The PDK used here is ASAP7 with modified .lib files: the timing, capacitance and power values were changed, while the .lef, .gds and wire RC files are unchanged. All results below are for the modified .lib, and differ from what the original PDK gives.

`src/rtl/seven_seg_games_pkg.sv`:
```
// Shared definitions for the 7-segment game sources: display codes, game state
// enum and the LFSR seed/taps used by the reaction and dice games.
package seven_seg_games_pkg;

    localparam logic [3:0] CODE_GO    = 4'd10;
    localparam logic [3:0] CODE_FALSE = 4'd11;
    localparam logic [3:0] CODE_BLANK = 4'd12;
    localparam logic [3:0] CODE_WAIT  = 4'd13;
    localparam logic [3:0] DIGIT_MAX  = 4'd9;

    localparam logic [7:0] LFSR_SEED = 8'hA5;
    // Taps 8,6,5,4 expressed as bit positions 7,5,4,3.
    localparam logic [7:0] LFSR_TAPS = 8'hB8;

    typedef enum logic [2:0] {
        IDLE,
        ARMED,
        GO,
        RESULT,
        FALSE
    } state_t;

    function automatic logic [7:0] lfsr_next(input logic [7:0] q);
        return {q[6:0], ^(q & LFSR_TAPS)};
    endfunction

endpackage

```
`src/rtl/reaction_lfsr8.sv`:
```
// Free-running 8-bit Fibonacci LFSR (taps 8,6,5,4); non-zero seed keeps it
// out of the all-zero lock-up state.
module reaction_lfsr8
    import seven_seg_games_pkg::*;
(
    input  logic       clk,
    input  logic       rst_n,
    output logic [7:0] q
);

    always_ff @(posedge clk or negedge rst_n) begin
        if (!rst_n) begin
            q <= LFSR_SEED;
        end else begin
            q <= lfsr_next(q);
        end
    end

endmodule

```
`src/rtl/game_reaction.sv`:
```
// Reaction-time game: arm, wait a pseudo-random delay, hit on GO; shows the
// reaction digit or a false-start code. Optional best score: GAME_REACTION_BEST_EN.
module game_reaction
    import seven_seg_games_pkg::*;
#(
    parameter int TICK_DIV         = 10000,
    parameter int MIN_DELAY_TICKS  = 50,
    parameter int DELAY_STEP_TICKS = 10,
    parameter int BIN_TICKS        = 5
) (
    input  logic       clk,
    input  logic       rst_n,
    input  logic       start_btn,
    input  logic       hit_btn,
    output logic [3:0] value,
    output logic       new_best,
    output logic       busy
);

    localparam int PRESC_W = $clog2(TICK_DIV) + 1;
    localparam int DELAY_W = $clog2(MIN_DELAY_TICKS + 15 * DELAY_STEP_TICKS + 1);
    localparam int BIN_W   = $clog2(BIN_TICKS) + 1;
    localparam logic [PRESC_W-1:0] PRESC_LAST = PRESC_W'(TICK_DIV - 1);
    localparam logic [BIN_W-1:0]   BIN_LAST   = BIN_W'(BIN_TICKS - 1);

    state_t               state;
    state_t               state_next;
    logic [PRESC_W-1:0]   presc;
    logic [DELAY_W-1:0]   delay;
    logic [DELAY_W-1:0]   delay_load;
    logic [BIN_W-1:0]     bin;
    logic [3:0]           digit;
    logic [3:0]           value_next;
    logic                 busy_next;
    logic                 tick;
    logic                 enter_timed;
    logic [7:0]           lfsr_q;
    logic [3:0]           lfsr_unused;

    reaction_lfsr8 u_lfsr (
        .clk   (clk),
        .rst_n (rst_n),
        .q     (lfsr_q)
    );

    assign lfsr_unused = lfsr_q[7:4];
    assign tick        = (presc == PRESC_LAST);
    assign delay_load  = DELAY_W'(MIN_DELAY_TICKS)
                       + DELAY_W'(lfsr_q[3:0]) * DELAY_W'(DELAY_STEP_TICKS);
    assign enter_timed = (state_next != state) && ((state_next == ARMED) || (state_next == GO));

    // A hit always beats start or a coinciding tick; RESULT keeps its digit.
    always_comb begin
        state_next = state;
        value_next = value;
        case (state)
            IDLE: begin
                if (start_btn) state_next = ARMED;
            end
            ARMED: begin
                if (hit_btn) begin
                    state_next = FALSE;
                end else if (tick && (delay == DELAY_W'(1))) begin
                    state_next = GO;
                end
            end
            GO: begin
                if (hit_btn) begin
                    state_next = RESULT;
                    value_next = digit;
                end else if (tick && (bin == BIN_LAST) && (digit == DIGIT_MAX)) begin
                    state_next = RESULT;
                    value_next = DIGIT_MAX;
                end
            end
            RESULT, FALSE: begin
                if (start_btn) state_next = ARMED;
            end
            default: state_next = IDLE;
        endcase
        case (state_next)
            IDLE:    value_next = CODE_BLANK;
            ARMED:   value_next = CODE_WAIT;
            GO:      value_next = CODE_GO;
            FALSE:   value_next = CODE_FALSE;
            default: ;
        endcase
        busy_next = (state_next == ARMED) || (state_next == GO);
    end

    always_ff @(posedge clk or negedge rst_n) begin
        if (!rst_n) begin
            state <= IDLE;
            value <= CODE_BLANK;
            busy  <= 1'b0;
            presc <= '0;
            delay <= '0;
            bin   <= '0;
            digit <= '0;
        end else begin
            state <= state_next;
            value <= value_next;
            busy  <= busy_next;
            if (enter_timed || tick) begin
                presc <= '0;
            end else begin
                presc <= presc + PRESC_W'(1);
            end
            if ((state != ARMED) && (state_next == ARMED)) begin
                delay <= delay_load;
            end else if ((state == ARMED) && tick) begin
                delay <= delay - DELAY_W'(1);
            end
            // Reaction digit: one step every BIN_TICKS ticks, saturating at 9.
            if ((state != GO) && (state_next == GO)) begin
                bin   <= '0;
                digit <= '0;
            end else if ((state == GO) && tick) begin
                if (bin == BIN_LAST) begin
                    bin <= '0;
                    if (digit != DIGIT_MAX) digit <= digit + 4'd1;
                end else begin
                    bin <= bin + BIN_W'(1);
                end
            end
        end
    end

`ifdef GAME_REACTION_BEST_EN
    logic [3:0] best;
    logic       take_best;

    assign take_best = (state == GO) && hit_btn && (digit < best);

    // Only a real hit can improve the best; new_best lasts for the RESULT it earned.
    always_ff @(posedge clk or negedge rst_n) begin
        if (!rst_n) begin
            best     <= DIGIT_MAX;
            new_best <= 1'b0;
        end else if (take_best) begin
            best     <= digit;
            new_best <= 1'b1;
        end else if (state_next != RESULT) begin
            new_best <= 1'b0;
        end
    end
`else
    assign new_best = 1'b0;
`endif

endmodule

```
`config.mk`:
```
export PLATFORM = asap7
export DESIGN_NAME = game_reaction
export DESIGN_NICKNAME = d
export VERILOG_FILES = /design/src/rtl/seven_seg_games_pkg.sv /design/src/rtl/reaction_lfsr8.sv /design/src/rtl/game_reaction.sv
export SDC_FILE = /design/constraint.sdc
export NUM_CORES = 1
export LEC_CHECK = 0
export BUFFER_PORTS_ARGS = -buffer_cell BUFx2_ASAP7_75t_R
export CORE_AREA = 2 2 11.4 11.6
export CORNER = TC
export CTS_CLUSTER_DIAMETER = 20
export DETAILED_ROUTE_END_ITERATION = 16
export DIE_AREA = 0 0 13.4 13.6
export GPL_ROUTABILITY_DRIVEN = 0
export SETUP_SLACK_MARGIN = 40.0
export SYNTH_ARGS = -nofsm -noshare
export SYNTH_HDL_FRONTEND = slang
export SYNTH_HIERARCHICAL = 1
export SYNTH_MINIMUM_KEEP_SIZE = 0
export SYNTH_SLANG_ARGS = --single-unit
export TC_NLDM_LIB_FILES = /design/modified/asap7sc7p5t_AO_RVT_TT_nldm_211120.lib /design/modified/asap7sc7p5t_INVBUF_RVT_TT_nldm_220122.lib /design/modified/asap7sc7p5t_OA_RVT_TT_nldm_211120.lib /design/modified/asap7sc7p5t_SIMPLE_RVT_TT_nldm_211120.lib /design/modified/asap7sc7p5t_SEQ_RVT_TT_nldm_220123.lib
```
`constraint.sdc`:
```
# times in ps, capacitances in fF
create_clock -name clk -period 600 [get_ports clk]
set_input_delay 120 -clock clk [delete_from_list [all_inputs] [get_ports clk]]
set_output_delay 120 -clock clk [all_outputs]
set_load 5 [all_outputs]
```
`asap7_excerpts/config.mk`:
```
# Excerpt of asap7/config.mk
# A value set with ?= is a default, which the design's own settings replace.
export DONT_USE_CELLS          = *x1p*_ASAP7* *xp*_ASAP7*
export DONT_USE_CELLS          += SDF* ICG*
export MIN_ROUTING_LAYER       ?= M2
export MIN_CLK_ROUTING_LAYER   ?= M4
export MAX_ROUTING_LAYER       ?= M7
```
`asap7_excerpts/tech.lef`:
```
# Excerpt of asap7/lef/asap7_tech_1x_201209.lef
LAYER M2
  TYPE ROUTING ;
  DIRECTION HORIZONTAL ;
  WIDTH 0.018 ;
  PITCH 0.045 0.036 ;
END M2
LAYER M3
  TYPE ROUTING ;
  DIRECTION VERTICAL ;
  PITCH 0.036 ;
  WIDTH 0.018 ;
END M3
LAYER M4
  TYPE ROUTING ;
  DIRECTION HORIZONTAL ;
  PITCH 0.048 ;
  WIDTH 0.024 ;
END M4
LAYER M5
  TYPE ROUTING ;
  DIRECTION VERTICAL ;
  PITCH 0.048 ;
  WIDTH 0.024 ;
END M5
LAYER M6
  TYPE ROUTING ;
  DIRECTION HORIZONTAL ;
  PITCH 0.064 ;
  WIDTH 0.032 ;
END M6
LAYER M7
  TYPE ROUTING ;
  DIRECTION VERTICAL ;
  PITCH 0.064 ;
  WIDTH 0.032 ;
  TYPE ROUTING ;
  DIRECTION VERTICAL ;
END M7
# Excerpt of asap7/lef/asap7sc7p5t_28_R_1x_220121a.lef
SITE asap7sc7p5t
  CLASS CORE ;
  SIZE 0.054 BY 0.270 ;
END asap7sc7p5t
```
`asap7_excerpts/setRC.tcl`:
```
# Excerpt of asap7/setRC.tcl
# kohm/um and fF/um, for estimates until the routed wires are extracted.
set_layer_rc -layer M2 -resistance 4.62311E-02 -capacitance 1.84542E-01
set_layer_rc -layer M3 -resistance 3.63251E-02 -capacitance 1.53955E-01
set_layer_rc -layer M4 -resistance 2.03083E-02 -capacitance 1.89434E-01
set_layer_rc -layer M5 -resistance 1.93005E-02 -capacitance 1.71593E-01
set_layer_rc -layer M6 -resistance 1.18619E-02 -capacitance 1.76146E-01
set_layer_rc -layer M7 -resistance 1.25311E-02 -capacitance 1.47030E-01
set_wire_rc -signal -resistance 3.23151E-02 -capacitance 1.73323E-01
set_wire_rc -clock -resistance 5.13971E-02 -capacitance 1.44549E-01
```
`asap7_excerpts/modified/cells.lib`:
```
/* Modified .lib (not the original ASAP7 values) */
/* An excerpt, not the whole library; the values are the modified ones that the flow read. Cells:
   for some kinds of gate, the type with the most instances after synthesis of the first run. Some
   cells of the worst setup path after synthesis of the first run are included. Some of that path's
   arcs have their delay table, with only the index points near the path's slews and loads. Where
   several tables fit an arc's edges, the slowest sets its delay; tables that set no delay on this
   path are left out. The other tables are samples, cut to their first index points. All files have
   the units and conditions of the first. Everything else is left out. */
/* /design/modified/asap7sc7p5t_AO_RVT_TT_nldm_211120.lib (modified) */
library (asap7sc7p5t_AO_RVT_TT_nldm_211120) {
  delay_model : table_lookup;
  capacitive_load_unit (1,ff);
  leakage_power_unit : "1pW";
  time_unit : "1ps";
  voltage_unit : "1V";
  input_threshold_pct_fall : 50;
  input_threshold_pct_rise : 50;
  nom_voltage : 0.7;
  output_threshold_pct_fall : 50;
  output_threshold_pct_rise : 50;
  slew_lower_threshold_pct_fall : 10;
  slew_lower_threshold_pct_rise : 10;
  slew_upper_threshold_pct_fall : 90;
  slew_upper_threshold_pct_rise : 90;
  lu_table_template (delay_template_7x7_x1) {
    variable_1 : input_net_transition;
    variable_2 : total_output_net_capacitance;
  }
  cell (AO21x1_ASAP7_75t_R) {
    area : 0.08748;
    leakage_power () {
      value : 212.333;
    }
    pin (Y) {
      direction : output;
      function : "(A1 * A2) + (B)";
      max_capacitance : 46.08;
      timing () {
        related_pin : "A1";
        timing_sense : positive_unate;
        timing_type : combinational;
        cell_rise (delay_template_7x7_x1) {
          index_1 ("5, 10, 20");
          index_2 ("0.72, 1.44, 2.88");
          values ( \
            "15.4822, 18.521, 24.0427", \
            "16.511, 19.5483, 25.0649", \
            "18.4006, 21.4412, 26.9691" \
          );
        }
      }
    }
    pin (A1) {
      direction : input;
      capacitance : 0.405898;
    }
    pin (A2) {
      direction : input;
      capacitance : 0.416115;
    }
    pin (B) {
      direction : input;
      capacitance : 0.416638;
    }
  }
}
/* /design/modified/asap7sc7p5t_INVBUF_RVT_TT_nldm_220122.lib (modified) */
library (asap7sc7p5t_INVBUF_RVT_TT_nldm_211120) {
  lu_table_template (delay_template_7x7_x1) {
    variable_1 : input_net_transition;
    variable_2 : total_output_net_capacitance;
  }
  power_lut_template (power_template_7x7_x1) {
    variable_1 : input_transition_time;
    variable_2 : total_output_net_capacitance;
  }
  cell (BUFx2_ASAP7_75t_R) {
    area : 0.0729;
    leakage_power () {
      value : 154.161;
    }
    pin (Y) {
      direction : output;
      function : "A";
      max_capacitance : 92.16;
      timing () {
        related_pin : "A";
        timing_sense : positive_unate;
        timing_type : combinational;
        cell_rise (delay_template_7x7_x1) {
          index_1 ("5, 10, 20");
          index_2 ("1.44, 2.88, 5.76");
          values ( \
            "25.0231, 29.9223, 38.7506", \
            "27.6498, 32.446, 41.4361", \
            "32.4232, 37.2519, 46.0412" \
          );
        }
      }
    }
    pin (A) {
      direction : input;
      capacitance : 0.454137;
    }
  }
  cell (INVx1_ASAP7_75t_R) {
    area : 0.04374;
    leakage_power () {
      value : 65.9949;
    }
    pin (Y) {
      direction : output;
      function : "!A";
      max_capacitance : 46.08;
      timing () {
        related_pin : "A";
        timing_sense : negative_unate;
        timing_type : combinational;
        cell_rise (delay_template_7x7_x1) {
          index_1 ("5, 10, 20");
          index_2 ("0.72, 1.44, 2.88");
          values ( \
            "7.45972, 10.6286, 16.8215", \
            "9.39531, 12.5452, 18.6979", \
            "12.5207, 16.4901, 22.8578" \
          );
        }
      }
      internal_power () {
        related_pin : "A";
        rise_power (power_template_7x7_x1) {
          index_1 ("5, 10");
          index_2 ("0.72, 1.44, 2.88");
          values ( \
            "0.106987, 0.109786, 0.111677", \
            "0.102289, 0.104929, 0.105738" \
          );
        }
      }
    }
    pin (A) {
      direction : input;
      capacitance : 0.489743;
    }
  }
}
/* /design/modified/asap7sc7p5t_OA_RVT_TT_nldm_211120.lib (modified) */
library (asap7sc7p5t_OA_RVT_TT_nldm_211120) {
  lu_table_template (delay_template_7x7_x1) {
    variable_1 : input_net_transition;
    variable_2 : total_output_net_capacitance;
  }
  cell (OAI21x1_ASAP7_75t_R) {
    area : 0.11664;
    leakage_power () {
      value : 156.895;
    }
    pin (Y) {
      direction : output;
      function : "(!A1 * !A2) + (!B)";
      max_capacitance : 46.08;
      timing () {
        related_pin : "A1";
        timing_sense : negative_unate;
        timing_type : combinational;
        cell_rise (delay_template_7x7_x1) {
          index_1 ("5, 10");
          index_2 ("0.72, 1.44, 2.88");
          values ( \
            "8.88518, 11.336, 16.2", \
            "10.1898, 12.6652, 17.5599" \
          );
        }
      }
    }
    pin (A1) {
      direction : input;
      capacitance : 0.812052;
    }
    pin (A2) {
      direction : input;
      capacitance : 0.695323;
    }
    pin (B) {
      direction : input;
      capacitance : 0.913004;
    }
  }
}
/* /design/modified/asap7sc7p5t_SIMPLE_RVT_TT_nldm_211120.lib (modified) */
library (asap7sc7p5t_SIMPLE_RVT_TT_nldm_211120) {
  lu_table_template (delay_template_7x7_x1) {
    variable_1 : input_net_transition;
    variable_2 : total_output_net_capacitance;
  }
  power_lut_template (power_template_7x7_x1) {
    variable_1 : input_transition_time;
    variable_2 : total_output_net_capacitance;
  }
  cell (AND2x4_ASAP7_75t_R) {
    area : 0.1458;
    pin (Y) {
      direction : output;
      function : "(A * B)";
      max_capacitance : 184.32;
      timing () {
        related_pin : "B";
        timing_sense : positive_unate;
        timing_type : combinational;
        cell_rise (delay_template_7x7_x1) {
          index_1 ("10, 20, 40");
          index_2 ("2.88, 5.76");
          values ( \
            "18.9682, 22.3336", \
            "21.9745, 25.3313", \
            "26.5762, 30.0171" \
          );
        }
      }
    }
    pin (A) {
      direction : input;
      capacitance : 1.03305;
    }
    pin (B) {
      direction : input;
      capacitance : 0.996281;
    }
  }
  cell (AND3x1_ASAP7_75t_R) {
    area : 0.08748;
    leakage_power () {
      value : 232.756;
    }
    pin (Y) {
      direction : output;
      function : "(A * B * C)";
      max_capacitance : 46.08;
      internal_power () {
        related_pin : "C";
        rise_power (power_template_7x7_x1) {
          index_1 ("5, 10, 20");
          index_2 ("0.72, 1.44");
          values ( \
            "0.0567284, 0.059203", \
            "0.0548629, 0.0572241", \
            "0.0521128, 0.054255" \
          );
        }
      }
    }
    pin (A) {
      direction : input;
      capacitance : 0.595653;
    }
    pin (B) {
      direction : input;
      capacitance : 0.558545;
    }
    pin (C) {
      direction : input;
      capacitance : 0.557813;
    }
  }
  cell (NAND2x1_ASAP7_75t_R) {
    area : 0.08748;
    leakage_power () {
      value : 154.188;
    }
    pin (Y) {
      direction : output;
      function : "(!A) + (!B)";
      max_capacitance : 46.08;
      timing () {
        related_pin : "A";
        timing_sense : negative_unate;
        timing_type : combinational;
        cell_rise (delay_template_7x7_x1) {
          index_1 ("5, 10");
          index_2 ("0.72, 1.44");
          values ( \
            "9.85825, 12.6742", \
            "11.4879, 14.3963" \
          );
        }
      }
    }
    pin (A) {
      direction : input;
      capacitance : 0.802048;
    }
    pin (B) {
      direction : input;
      capacitance : 0.802168;
    }
  }
  cell (NOR2x1_ASAP7_75t_R) {
    area : 0.08748;
    leakage_power () {
      value : 105.861;
    }
    pin (Y) {
      direction : output;
      function : "(!A * !B)";
      max_capacitance : 46.08;
      timing () {
        related_pin : "A";
        timing_sense : negative_unate;
        timing_type : combinational;
        cell_rise (delay_template_7x7_x1) {
          index_1 ("5, 10");
          index_2 ("0.72, 1.44");
          values ( \
            "12.8197, 16.695", \
            "14.8966, 18.8025" \
          );
        }
      }
    }
    pin (A) {
      direction : input;
      capacitance : 0.680925;
    }
    pin (B) {
      direction : input;
      capacitance : 0.691682;
    }
  }
  cell (OR3x1_ASAP7_75t_R) {
    area : 0.08748;
    leakage_power () {
      value : 212.391;
    }
    pin (Y) {
      direction : output;
      function : "(A) + (B) + (C)";
      max_capacitance : 46.08;
      timing () {
        related_pin : "C";
        timing_sense : positive_unate;
        timing_type : combinational;
        cell_fall (delay_template_7x7_x1) {
          index_1 ("20, 40, 80, 160");
          index_2 ("1.44, 2.88");
          values ( \
            "44.138, 51.6635", \
            "48.8666, 56.4441", \
            "55.7686, 63.6093", \
            "66.027, 74.3008" \
          );
        }
      }
    }
    pin (A) {
      direction : input;
      capacitance : 0.556018;
    }
    pin (B) {
      direction : input;
      capacitance : 0.519878;
    }
    pin (C) {
      direction : input;
      capacitance : 0.520147;
    }
  }
  cell (OR4x2_ASAP7_75t_R) {
    area : 0.11664;
    pin (Y) {
      direction : output;
      function : "(A) + (B) + (C) + (D)";
      max_capacitance : 92.16;
      timing () {
        related_pin : "D";
        timing_sense : positive_unate;
        timing_type : combinational;
        cell_fall (delay_template_7x7_x1) {
          index_1 ("40, 80");
          index_2 ("1.44, 2.88, 5.76");
          values ( \
            "65.67, 71.6572, 81.0541", \
            "72.7714, 78.8718, 88.4291" \
          );
        }
      }
    }
    pin (A) {
      direction : input;
      capacitance : 0.558597;
    }
    pin (B) {
      direction : input;
      capacitance : 0.518482;
    }
    pin (C) {
      direction : input;
      capacitance : 0.515425;
    }
    pin (D) {
      direction : input;
      capacitance : 0.531794;
    }
  }
  cell (OR5x1_ASAP7_75t_R) {
    area : 0.11664;
    pin (Y) {
      direction : output;
      function : "(A) + (B) + (C) + (D) + (E)";
      max_capacitance : 46.08;
      timing () {
        related_pin : "E";
        timing_sense : positive_unate;
        timing_type : combinational;
        cell_fall (delay_template_7x7_x1) {
          index_1 ("10, 20, 40, 80");
          index_2 ("2.88, 5.76");
          values ( \
            "74.0879, 89.1516", \
            "76.4804, 91.5417", \
            "80.5876, 95.647", \
            "86.9791, 102.177" \
          );
        }
      }
    }
    pin (A) {
      direction : input;
      capacitance : 0.485661;
    }
    pin (B) {
      direction : input;
      capacitance : 0.441487;
    }
    pin (C) {
      direction : input;
      capacitance : 0.439926;
    }
    pin (D) {
      direction : input;
      capacitance : 0.440518;
    }
    pin (E) {
      direction : input;
      capacitance : 0.475587;
    }
  }
  cell (TIEHIx1_ASAP7_75t_R) {
    area : 0.04374;
    leakage_power () {
      value : 1.65721;
    }
    pin (H) {
      direction : output;
      function : "1";
    }
  }
  cell (XNOR2x1_ASAP7_75t_R) {
    area : 0.17496;
    pin (Y) {
      direction : output;
      function : "(A * B) + (!A * !B)";
      max_capacitance : 46.08;
      timing () {
        related_pin : "B";
        timing_sense : negative_unate;
        timing_type : combinational;
        when : "!A";
        cell_rise (delay_template_7x7_x1) {
          index_1 ("20, 40, 80");
          index_2 ("0.72, 1.44");
          values ( \
            "13.4143, 16.4148", \
            "16.8438, 20.4075", \
            "21.7404, 26.2036" \
          );
        }
      }
    }
    pin (A) {
      direction : input;
      capacitance : 1.3828;
    }
    pin (B) {
      direction : input;
      capacitance : 1.37988;
    }
  }
  cell (XNOR2x2_ASAP7_75t_R) {
    area : 0.16038;
    leakage_power () {
      value : 376.094;
    }
    pin (Y) {
      direction : output;
      function : "(A * B) + (!A * !B)";
      max_capacitance : 92.16;
    }
    pin (A) {
      direction : input;
      capacitance : 0.885116;
    }
    pin (B) {
      direction : input;
      capacitance : 0.855717;
    }
  }
}
/* /design/modified/asap7sc7p5t_SEQ_RVT_TT_nldm_220123.lib (modified) */
library (asap7sc7p5t_SEQ_RVT_TT_nldm_220123) {
  lu_table_template (delay_template_7x7) {
    variable_1 : input_net_transition;
    variable_2 : total_output_net_capacitance;
  }
  power_lut_template (passive_power_template_7x1) {
    variable_1 : input_transition_time;
  }
  cell (DFFASRHQNx1_ASAP7_75t_R) {
    area : 0.37908;
    leakage_power () {
      value : 337.609;
    }
    pin (QN) {
      direction : output;
      function : "IQN";
      max_capacitance : 46.08;
      timing () {
        related_pin : "CLK";
        timing_sense : non_unate;
        timing_type : rising_edge;
        cell_fall (delay_template_7x7) {
          index_1 ("5, 10");
          index_2 ("1.44, 2.88, 5.76");
          values ( \
            "83.7115, 96.7912, 116.129", \
            "86.1954, 99.2814, 118.619" \
          );
        }
      }
    }
    pin (CLK) {
      direction : input;
      capacitance : 0.351803;
      internal_power () {
        when : "(!D * !RESETN * !SETN * !QN)";
        rise_power (passive_power_template_7x1) {
          index_1 ("5, 10, 20");
          values ( \
            "0.173559, 0.17167, 0.168498" \
          );
        }
      }
    }
    pin (D) {
      direction : input;
      capacitance : 0.426876;
    }
    pin (RESETN) {
      direction : input;
      capacitance : 0.56224;
    }
    pin (SETN) {
      direction : input;
      capacitance : 0.820382;
    }
    ff (IQN,IQNN) {
      clear : "!SETN";
      clocked_on : "CLK";
      next_state : "!D";
      preset : "!RESETN";
    }
  }
}
```
Results with the modified .lib:
# --- Word level (Yosys, flattened, before mapping) ---
# Cells that the tools add are included.
totals:
  regBits: 47
  in_bits: 4
classes:
  n_mux: 20
  n_mul: 1
  add_sub_neg: 5
  n_eq_ne: 15
  reduce_logical: 22
ops:
  columns: ["operator", "count"]
  rows:
  - ["two-way mux 4 bit", 10]
  - ["two-way mux 8 bit", 2]
  - ["case mux 4 bit (4 select lines)", 1]
  - ["adder 15 x 1 -> 15 bit, second input constant", 1]
  - ["== test 15 x 14 -> 1 bit, second input constant", 1]
  - ["two-way mux 15 bit", 1]
  - ["two-way mux 3 bit", 5]
  - ["== test 3 x 2 -> 1 bit, second input constant", 3]
  - ["case mux 3 bit (3 select lines)", 1]
  - ["adder 4 x 1 -> 4 bit, second input constant", 2]
  - ["adder 6 x 8 -> 8 bit, first input constant", 1]
  - ["== test 8 x 1 -> 1 bit, second input constant", 1]
  - ["logical AND 1 bit", 8]
  - ["nonzero test 2 bit", 4]
  - ["parity 8 bit", 1]
  - ["subtractor 8 x 1 -> 8 bit, second input constant", 1]
  - ["multiplier 4 x 3 -> 7 bit, second input constant", 1]
  - ["== test 3 x 1 -> 1 bit, second input constant", 2]
  - ["== test 3 bit, second input constant", 2]
  - ["logical NOT 3 bit", 2]
  - ["nonzero test 6 bit", 1]
  - ["nonzero test 5 bit", 1]
  - ["== test 4 x 3 -> 1 bit, second input constant", 1]
  - ["== test 4 bit, second input constant", 1]
  - ["8 further kinds", 9]

# --- Depth between registers and ports, before layout ---
# Gate-level depths: netlist of the first run.
depth:
  word_depth: 11
  depth_mapped: 9

# --- Cells and area by module ---
# The synthesis of the first run kept the hierarchy.
modules_own_cells:
  columns: ["mod", "n_inst", "cells_per_inst", "area_each_um2"]
  rows:
  - ["game_reaction", 1, 252, 34.919]
  - ["reaction_lfsr8", 1, 20, 3.951]

# --- Worst setup path after synthesis of the first run ---
# OpenSTA, ideal clock, no wires.
synth_path:
  path_type: "register to register"
  startpoint: "register presc[0]"
  endpoint: "register presc[14]"
  slack_ps: 174.8
  t_arrival_ps: 398.7
  stages_incl_launch_ff: 7
  period_less_slack_ps: 425.2
  t_required_ps: 573.5
  path_cell_list: "DFFASRHQNx1 OR4x2 OR5x1 OR3x1 OR3x1 XNOR2x1 AND2x4"
synth_between:
  elab_chain_cells: 11
  word_cells_on_any_way: 17
  cone_classes: "add/sub (1); eq/ne (4); mux (6); reduce/logical (6)"
synth_lines:
  columns: ["item", "line_no", "text"]
  rows:
  - ["start, declared", "game_reaction.sv:28", "logic [PRESC_W-1:0] presc;"]
  - ["start signal, assigned", "game_reaction.sv:107", "presc <= presc + PRESC_W'(1);"]
  - ["== test 15 x 14 -> 1 bit", "game_reaction.sv:47", "assign tick = (presc == PRESC_LAST);"]
  - ["logical AND 1 bit (2 in series)", "game_reaction.sv:71", "end else if (tick && (bin == BIN_LAST) && (digit == DIGIT_MAX)) begin"]
  - ["two-way mux 3 bit", "game_reaction.sv:71", null]
  - ["two-way mux 3 bit", "game_reaction.sv:68", "if (hit_btn) begin"]
  - ["case mux 3 bit (3 select lines)", "game_reaction.sv:56", "case (state)"]
  - ["== test 3 x 1 -> 1 bit / == test 3 x 2 -> 1 bit (equally long branches)", "game_reaction.sv:50", "assign enter_timed = (state_next != state) && ((state_next == ARMED) || (state_next == GO));"]
  - ["logical OR 1 bit", "game_reaction.sv:50", null]
  - ["logical AND 1 bit", "game_reaction.sv:50", null]
  - ["logical OR 1 bit", "game_reaction.sv:104", "if (enter_timed || tick) begin"]
  - ["two-way mux 15 bit *", "game_reaction.sv:104", null]
# Mark *: on every way between the ends. The rest lies on a longest branch, timed or not.
# A chain may end at the register's enable or synchronous reset.

# --- Final worst setup path of the first run ---
# Same ends and word-level chain as after synthesis.

# --- Use of the excerpt's cells after synthesis of the first run ---
synth_cell_usage:
  columns: ["cell_type", "count", "total_area_um2"]
  rows:
  - ["DFFASRHQNx1", 47, 17.817]
  - ["INVx1", 39, 1.706]
  - ["AND3x1", 29, 2.537]
  - ["BUFx2", 18, 1.312]
  - ["NAND2x1", 17, 1.487]
  - ["AO21x1", 13, 1.137]
  - ["NOR2x1", 11, 0.962]
  - ["XNOR2x2", 9, 1.443]
  - ["OR3x1", 9, 0.787]
  - ["OAI21x1", 6, 0.700]
  - ["XNOR2x1", 3, 0.525]
  - ["OR5x1", 3, 0.350]
  - ["TIEHIx1", 2, 0.087]
  - ["AND2x4", 1, 0.146]
  - ["OR4x2", 1, 0.117]
  - ["other types (18)", 64, 7.757]
  - ["all cells", 272, 38.870]

# --- Slew, load and delay along the worst setup path after synthesis of the first run ---
# OpenSTA, ideal clock, no wires.
synth_path_start:
  path_type: "register to register"
  launch_clock_arrival_ps: 0.0
synth_path_arcs:
  columns: ["cell_type", "arc", "edge_in_out", "in_slew_ps", "load_fF", "cell_delay_ps"]
  rows:
  - ["DFFASRHQNx1", "CLK -> QN", "rise -> fall", 0.0, 3.22, 96.6]
  - ["OR4x2", "D -> Y", "fall -> fall", 58.1, 4.37, 79.8]
  - ["OR5x1", "E -> Y", "fall -> fall", 35.7, 3.65, 83.7]
  - ["OR3x1", "C -> Y", "fall -> fall", 47.0, 2.36, 54.9]
  - ["OR3x1", "C -> Y", "fall -> fall", 29.9, 1.93, 49.0]
  - ["XNOR2x1", "B -> Y", "fall -> rise", 26.4, 1.00, 15.7]
  - ["AND2x4", "B -> Y", "rise -> rise", 19.2, 0.43, 18.9]
synth_capture:
  t_arrival_ps: 398.7
  t_required_ps: 573.5
  slack_ps: 174.8

Results with the modified .lib:
==> results.cfg, run 1 <==
[outcome]
run_status = finished, final reports clean

[worst_setup_path]
cp.required_ps = 661
critical_path_class = flip-flop to flip-flop
slowest_stage = DFFASRHQNx1
start_kind = flip-flop
crit_family = simple AND/OR/NAND/NOR gates
arrival_ps = 518
crit_path_max_fanout = 7
path_buf_inv = 0
path_cells = OR4x2 > OR5x1 > OR3x1 > OR3x1 > XNOR2x1 > AND2x4
crit_path_frequent_cell = OR3x1
max_stage_delay_ps = 121
end_kind = flip-flop

[floorplan]
die_height_um = 13.6
pin_count = 10
start_util_pct = 45.3
die_x_um = 13.4
core_area_um2 = 85.8
die_area_um2 = 182
rows = 34

[cells_and_area]
finalInstanceArea_um2 = 43.0
antenna_cells = 0
area_growth_pct = 10.6
most-common-layout-cells = DFFASRHQNx1 (47), TIEHIx1 (47), INVx1 (38), AND3x1 (29), NAND2x1 (17)
final_core_util_pct = 50.1
final_nets = 318
drive_above_1_share_pct = 18.1

[routing]
drt-m2-wl_um = 264
route.m4.wl_um = 34
wl_m3_um = 278
vias = 2333
wl_per_cell_um = 1.53
drt_iter0_markers = 43
drc = 0
drt_first_pass_iters = 3
routed_wl_um = 586
ant_nets = 0
viasPerCell = 6.09

[place]
port_buffers = 8
dpl_cell_area_um2 = 42.1
dp_hpwl_um = 435

[clocking]
cts_setup_buffers = 0
clk_latency_ps = 79
cts_max_level = 2
clk_pin_slew_ps = 52
cts_buffers = 5
hold_buffers = 0
cts_root_buf = BUFx2
cts_num_sinks = 47
cts_tree = built
ctsResizeCount = 0
cts_buffer_depth = 2

[pwr]
cellLeakagePower_nw = 46.9
switching_share_pct = 43.4
pwr-share-seq_pct = 43.8
powerDensity_mw_per_mm2 = 3190
ir_worst_vdd_v = 0.000897
pwr-share-clk_pct = 26.4
internal_power_w = 0.0000775
switching_power_w = 0.0000596
pwr-share-comb_pct = 29.8

[timing]
tns_ps = 0
post-route-period-util_pct = 76.2
slew-limit-headroom_pct = 49.6
clock_skew_ps = 7.08
maxSlewViolCount = 0
tightest_slew_ps = 161
period_minus_slack_ps = 457
rsz0062_at_grt = false
setup-violations-final = 0
hold_violations = 0
fmax_mhz = 2190

[global_route]
grt_pass1_wl_um = 977
grt_pass1_vias = 2059
grt_usage_pct = 4.04
grt_max_degree = 29
gr-total-overflow = 0

[synth]
avgSynthCellArea_um2 = 0.143
netlist_instances = 271
yosys_warnings = 33
netlist_area_um2 = 38.8

[run]
cap_violations = 0

[hold_path]
hold_class = input port to asynchronous set/reset pin
worst paths after layout:
path / cells after the start / slack (ps) / to / from
max: 6 / 143 / presc[14] / presc[0]
min: 1 / 49 / digit[2] / rst_n
max reg2reg: 6 / 143 / presc[14] / presc[0]
min reg2reg: 1 / 64 / u_lfsr/q[7] / u_lfsr/q[6]
max in group asynchronous: 2 / 419 / delay[2] / rst_n
min in group clk: 1 / 64 / u_lfsr/q[7] / u_lfsr/q[6]
per-stage QoR:
step	power, W	instances	setup WS, ps	hold WS, ps
6_report	0.000137	383	143	48.9
3_5_place_dp	0.000103	375	159	65.9
4_1_cts	0.000139	383	142	49.2
2_1_floorplan	0.0000982	316	175	64.0
5_1_grt	0.000145	383	128	47.3
3_3_place_gp	0.000103	375	163	64.7
worst register-to-register path, stage by stage, from the launching register on:
cell and delay, ps:
DFFASRHQNx1 121, OR4x2 83, OR5x1 88, OR3x1 59, OR3x1 51, XNOR2x1 17
AND2x4 20
power by group through the flow:
stage | clock network, W | registers [W] | logic (W)
floorplan | 0 | 0.0000590 | 0.0000393
global placement | 0 | 0.0000615 | 0.0000412
detailed placement | 0 | 0.0000617 | 0.0000410
CTS | 0.0000380 | 0.0000601 | 0.0000412
global route | 0.0000398 | 0.0000610 | 0.0000440
finish | 0.0000362 | 0.0000600 | 0.0000409
flip-flops by register name (all words and copies together) (netlist names):
signal and count:
presc 15, delay 8, u_lfsr/q 8, bin 4
digit 4, value 4, state 3, busy 1
metal layers:
metal | part of all wire [%] | up-vias | track usage (%)
M1 | - | 929 | -
M2 | 45 | 1312 | 9.86
M3 | 47 | 82 | 7.68
M4 | 5.8 | 10 | 1.09
M5 | 1.2 | 0 | 1.02
M6 | 0 | 0 | 0
M7 | 0 | - | 0
layout make-up:
type | instances | area, um2
inverter | 38 | 1.66
tap | 68 | 1.98
clock buffer | 7 | 0.744
tie | 48 | 2.10
clock inverter | 1 | 0.0729
sequential | 47 | 17.8
multi-input combinational | 165 | 17.9
fill | 469 | 42.8
timing repair buffer | 9 | 0.671
Power figures use the tool's default switching activity.
==> run 2, diff against run 1 <==
==> constraint.sdc (replaced) <==
# times in ps, capacitances in fF
create_clock -name clk -period 370 [get_ports clk]
set_input_delay 74 -clock clk [delete_from_list [all_inputs] [get_ports clk]]
set_output_delay 74 -clock clk [all_outputs]
set_load 5 [all_outputs]
Results with the modified .lib:
==> run 2 against run 1 <==
The flow now finishes with violations (negative setup slack); total power is 88% higher; clock-buffer cell count stayed put; via count is 12% higher; sequential power is 47% higher; non-clock buffer count is 50 higher; final cell count is 13% higher; clock power is 95% higher; global-route usage is 0.55 points higher; highest routed layer unchanged.
==> results.cfg, run 2 (synthesis gave the netlist of run 1 again) <==
[outcome]
run_status = finished, violations left
violations = negative setup slack

[routing]
drt_first_pass_iters = 3
routed_wl_um = 657
drt_iter0_markers = 20
drc = 0
ant_nets = 0
wl_per_cell_um = 1.51
viasPerCell = 6.03
vias = 2617

[worst_setup_path]
cp.required_ps = 432
critical_path_class = flip-flop to flip-flop
start_kind = flip-flop
crit_path_max_fanout = 3
crit_path_frequent_cell = OR3x1
end_kind = flip-flop
reg2regPathDepth = 6
arrival_ps = 444
rrSetupSlack_ps = -12
path_cells = OR4x2 > OR5x1 > OR3x1 > OR3x1 > XNOR2x1 > AND2x4
slowest_stage = DFFASRHQNx1
max_stage_delay_ps = 102

[timing]
maxSlewViolCount = 0
finalWorstSetupSlack_ps = -11.9
tightest_slew_ps = 165
setup-violations-final = 3
post-route-period-util_pct = 103
fin_hold_ws_ps = 20.4
clock_skew_ps = 6.99
hold_violations = 0
rsz0062_at_grt = true
slew-limit-headroom_pct = 48.5
period_minus_slack_ps = 382
fmax_mhz = 2620

[pwr]
ir_worst_vdd_v = 0.00195
pwr-share-clk_pct = 27.4
switching_share_pct = 42.2
pwr-share-seq_pct = 34.4
internal_power_w = 0.000149
switching_power_w = 0.000109
pwr-share-comb_pct = 38.2
powerDensity_mw_per_mm2 = 5270
cellLeakagePower_nw = 61.8

[cells_and_area]
finalInstanceArea_um2 = 48.9
fin_cells = 434
most-common-layout-cells = DFFASRHQNx1 (47), TIEHIx1 (47), BUFx3 (43), INVx1 (34), AND3x1 (27)
area_growth_pct = 25.9
largest_reg_flops = 15
final_core_util_pct = 57.0
reg_top3 = presc: 15 flops, delay: 8 flops, u_lfsr/q: 8 flops
regMostFlops = presc
drive_above_1_share_pct = 32.0
final_nets = 369
antenna_cells = 0

[global_route]
grt_pass1_vias = 2370
m4_usage_pct = 1.20
top_usage_layer = M2
grt_pass1_wl_um = 1120
grt_max_degree = 28
grt_use_m2_pct = 11.2
grt_usage_pct = 4.59
gr-total-overflow = 0
globalRoutem3Util_pct = 9.00

[floorplan]
die_x_um = 13.4
pin_count = 10
die_area_um2 = 182
start_util_pct = 45.3
core_area_um2 = 85.8
rows = 34
die_height_um = 13.6

[place]
dpl_cell_area_um2 = 44.9
dp_hpwl_um = 470
dp_cells = 402
port_buffers = 8

[clocking]
cts_tree = built
clk_latency_ps = 81
clk_pin_slew_ps = 54
cts_num_sinks = 47
cts_max_level = 2
cts_buffer_depth = 2
cts_root_buf = BUFx2
cts_buffers = 5

[hold_path]
hold_class = input port to asynchronous set/reset pin

[run]
cap_violations = 0
[run 2: layer usage]
| layer | up-vias | wire [um] |
|---|---|---|
| M7 | - | 0 |
| M6 | 0 | 0 |
| M5 | 0 | 7 |
| M4 | 6 | 36 |
| M3 | 88 | 323 |
| M2 | 1491 | 290 |
| M1 | 1032 | - |
[run 2: critical path: cells and delay by family (launching register included)]
kind / cells / cell delay [ps]
flops: 1 / 102
simple gates: 5 / 244
xor+xnor: 1 / 17
[run 2: metrics by stage]
step,setup TNS [ps],power [W],setup slack [ps]
after floorplan,-109,0.000161,-54.3
after global placement,-9.12,0.000178,-6.12
after detailed placement,-14.6,0.000179,-9.25
after CTS,-26.9,0.000256,-11.4
after global routing,-140,0.000271,-26.6
final,-17.8,0.000257,-11.9
[run 2: worst paths after layout]
check | from | end
min reg2reg | u_lfsr/q[6] | u_lfsr/q[7]
min | rst_n | digit[3]
max | presc[0] | presc[14]
max reg2reg | presc[0] | presc[14]
max in group asynchronous | rst_n | presc[3]
min in group clk | hit_btn | value[3]
[run 2: power by group through the flow]
stage,Combinational [W],Sequential [W],Clock [W]
2_1_floorplan,0.0000649,0.0000963,0
3_3_place_gp,0.0000869,0.0000912,0
3_5_place_dp,0.0000874,0.0000915,0
4_1_cts,0.0000954,0.0000887,0.0000723
5_1_grt,0.000105,0.0000897,0.0000762
6_report,0.0000982,0.0000885,0.0000706
[run 2: timing repair]
action	CTS	global route
cloned	1	0
gates resized for setup	13	4
pin swaps	25	17
endpoints found under the setup margin	36	38
setup buffers	18	4
hold endpoints to repair	0	5
hold buffers	0	1
[run 2: cell type report]
class	count	area (um2)
Inverter	38	1.72
Clock inverter	1	0.0875
Timing Repair Buffer	59	5.41
Fill cell	476	36.9
Tie cell	48	2.10
Clock buffer	7	0.977
Multi-Input combinational cell	166	18.8
Sequential cell	47	17.8
Tap cell	68	1.98
==> run 3, diff against run 2 <==
--- a/config.mk
+++ b/config.mk
@@ -5,13 +5,15 @@
 export SDC_FILE = /design/constraint.sdc
 export NUM_CORES = 1
 export LEC_CHECK = 0
-export BUFFER_PORTS_ARGS = -buffer_cell BUFx2_ASAP7_75t_R
+export CAP_MARGIN = 20
 export CORE_AREA = 2 2 11.4 11.6
 export CORNER = TC
 export CTS_CLUSTER_DIAMETER = 20
 export DETAILED_ROUTE_END_ITERATION = 16
 export DIE_AREA = 0 0 13.4 13.6
+export DONT_BUFFER_PORTS = 1
 export GPL_ROUTABILITY_DRIVEN = 0
+export GPL_TIMING_DRIVEN = 0
 export SETUP_SLACK_MARGIN = 40.0
 export SYNTH_ARGS = -nofsm -noshare
 export SYNTH_HDL_FRONTEND = slang
Results with the modified .lib:
==> run 3 against run 2 <==
The flow still finishes with violations (negative setup slack); sequential share of layout area increased by 0.56 points; via count down 0.27%; clock skew down 0.068 ps.
==> results.cfg, run 3 (synthesis gave the netlist of run 1 again) <==
[timing]
setup-violations-final = 8
clock_skew_ps = 6.92
finalWorstSetupSlack_ps = -12.6
maxSlewViolCount = 0
hold_violations = 0
tightest_slew_ps = 95.5
post-route-period-util_pct = 103
rsz0062_at_grt = true
fin_hold_ws_ps = 4.02
period_minus_slack_ps = 383
slew-limit-headroom_pct = 70.2
fmax_mhz = 2610

[worst_setup_path]
crit_path_frequent_cell = OR3x1
critical_path_class = flip-flop to flip-flop
arrival_ps = 444
path_cells = OR4x2 > OR5x1 > OR3x1 > OR3x1 > XNOR2x1 > AND2x4
max_stage_delay_ps = 102
crit_path_max_fanout = 4
slowest_stage = DFFASRHQNx1
start_kind = flip-flop
end_kind = flip-flop
cp.required_ps = 431

[routing]
drt_iter0_markers = 25
vias = 2610
ant_nets = 0
viasPerCell = 6.04
routed_wl_um = 645
drc = 0
drt_first_pass_iters = 3
wl_per_cell_um = 1.49

[global_route]
grt_max_degree = 48
grt_usage_pct = 4.51
grt_pass1_vias = 2420
grt_pass1_wl_um = 1100
gr-total-overflow = 0

[hold_path]
hold_class = input port to asynchronous set/reset pin

[floorplan]
die_x_um = 13.4
die_area_um2 = 182
start_util_pct = 45.3
rows = 34
die_height_um = 13.6
core_area_um2 = 85.8
pin_count = 10

[cells_and_area]
drive_above_1_share_pct = 31.0
largest_reg_flops = 15
area_growth_pct = 24.0
reg_top3 = presc: 15 flops, delay: 8 flops, u_lfsr/q: 8 flops
regMostFlops = presc
fill_cells = 474
final_nets = 367
most-common-layout-cells = DFFASRHQNx1 (47), TIEHIx1 (47), BUFx3 (46), INVx1 (36), AND3x1 (28)
antenna_cells = 0

[pwr]
pwr-share-comb_pct = 40.1
powerDensity_mw_per_mm2 = 5000
ir_worst_vdd_v = 0.00161
cellLeakagePower_nw = 60.0
pwr-share-seq_pct = 36.4
pwr-share-clk_pct = 23.5
internal_power_w = 0.000135
p_total_w = 0.000241
switching_power_w = 0.000105
switching_share_pct = 43.7

[outcome]
violations = negative setup slack
run_status = finished, violations left

[clocking]
cts_buffer_depth = 2
clk_latency_ps = 80
cts_max_level = 2
cts_root_buf = BUFx2
clk_pin_slew_ps = 52
cts_num_sinks = 47
cts_buffers = 5
cts_tree = built

[run]
cap_violations = 0

[place]
dp_hpwl_um = 434
port_buffers = 0
[run 3: what timing repair did]
item	CTS	global route
endpoints found under the setup margin	33	35
setup buffers	33	3
hold buffers	3	1
pin swaps	25	7
endpoints found under the hold margin	48	1
[run 3: power groups by stage]
| stage | registers (W) | clock network, W | logic [W] |
|---|---|---|---|
| after floorplan | 0.0000963 | 0 | 0.0000649 |
| after global placement | 0.0000986 | 0 | 0.0000711 |
| after detailed placement | 0.0000990 | 0 | 0.0000717 |
| after CTS | 0.0000877 | 0.0000576 | 0.0000961 |
| after global routing | 0.0000888 | 0.0000618 | 0.000103 |
| final | 0.0000877 | 0.0000565 | 0.0000966 |
[run 3: final timing paths]
kind,startpoint,cells after the start,slack (ps),endpoint
max,presc[2],6,-13,presc[14]
min,rst_n,2,4,digit[2]
max reg2reg,presc[2],6,-13,presc[14]
min reg2reg,u_lfsr/q[6],1,62,u_lfsr/q[7]
max in group asynchronous,rst_n,2,289,u_lfsr/q[5]
min in group clk,hit_btn,3,8,value[1]
[run 3: worst max-delay path, delay by kind of cell, from the launching register on]
kind	cells	cell delay, ps
flops	1	102
xor+xnor	1	16
simple gates	5	245
[run 3: layout make-up]
type | count | area, um2 | share of cell area, %
Buffer | 18 | 1.57 | 3.27
Clock buffer | 7 | 0.642 | 1.33
Clock inverter | 1 | 0.0875 | 0.182
Inverter | 38 | 1.71 | 3.54
Multi-Input combinational cell | 165 | 18.5 | 38.5
Sequential cell | 47 | 17.8 | 37.0
Tap cell | 68 | 1.98 | 4.12
Tie cell | 48 | 2.10 | 4.36
Timing Repair Buffer | 40 | 3.69 | 7.66
[run 3: through the flow]
| stage | TNS (ps) | util (%) | setup slack (ps) | std cells | instance area, um2 |
|---|---|---|---|---|---|
| floorplan | -109 | - | -54.3 | 316 | 41.2 |
| global placement | -270 | 50.4 | -75.3 | 384 | 43.2 |
| detailed placement | -271 | 50.4 | -75.3 | 384 | 43.2 |
| CTS | -37.5 | 55.7 | -12.8 | 428 | 47.8 |
| global route | -208 | 56.1 | -24.6 | 432 | 48.1 |
| finish | -48.8 | 56.1 | -12.6 | 432 | 48.1 |
[run 3: per-layer routing]
metal / part of all wire (%) / vias to the layer above / wire length, um / track usage (%)
M7: 0 / - / 0 / 0
M6: 0 / 0 / 0 / 0
M5: 1.1 / 0 / 7 / 1.02
M4: 5.9 / 9 / 38 / 1.24
M3: 49 / 79 / 314 / 9.05
M2: 44 / 1496 / 285 / 10.6
M1: - / 1026 / - / -
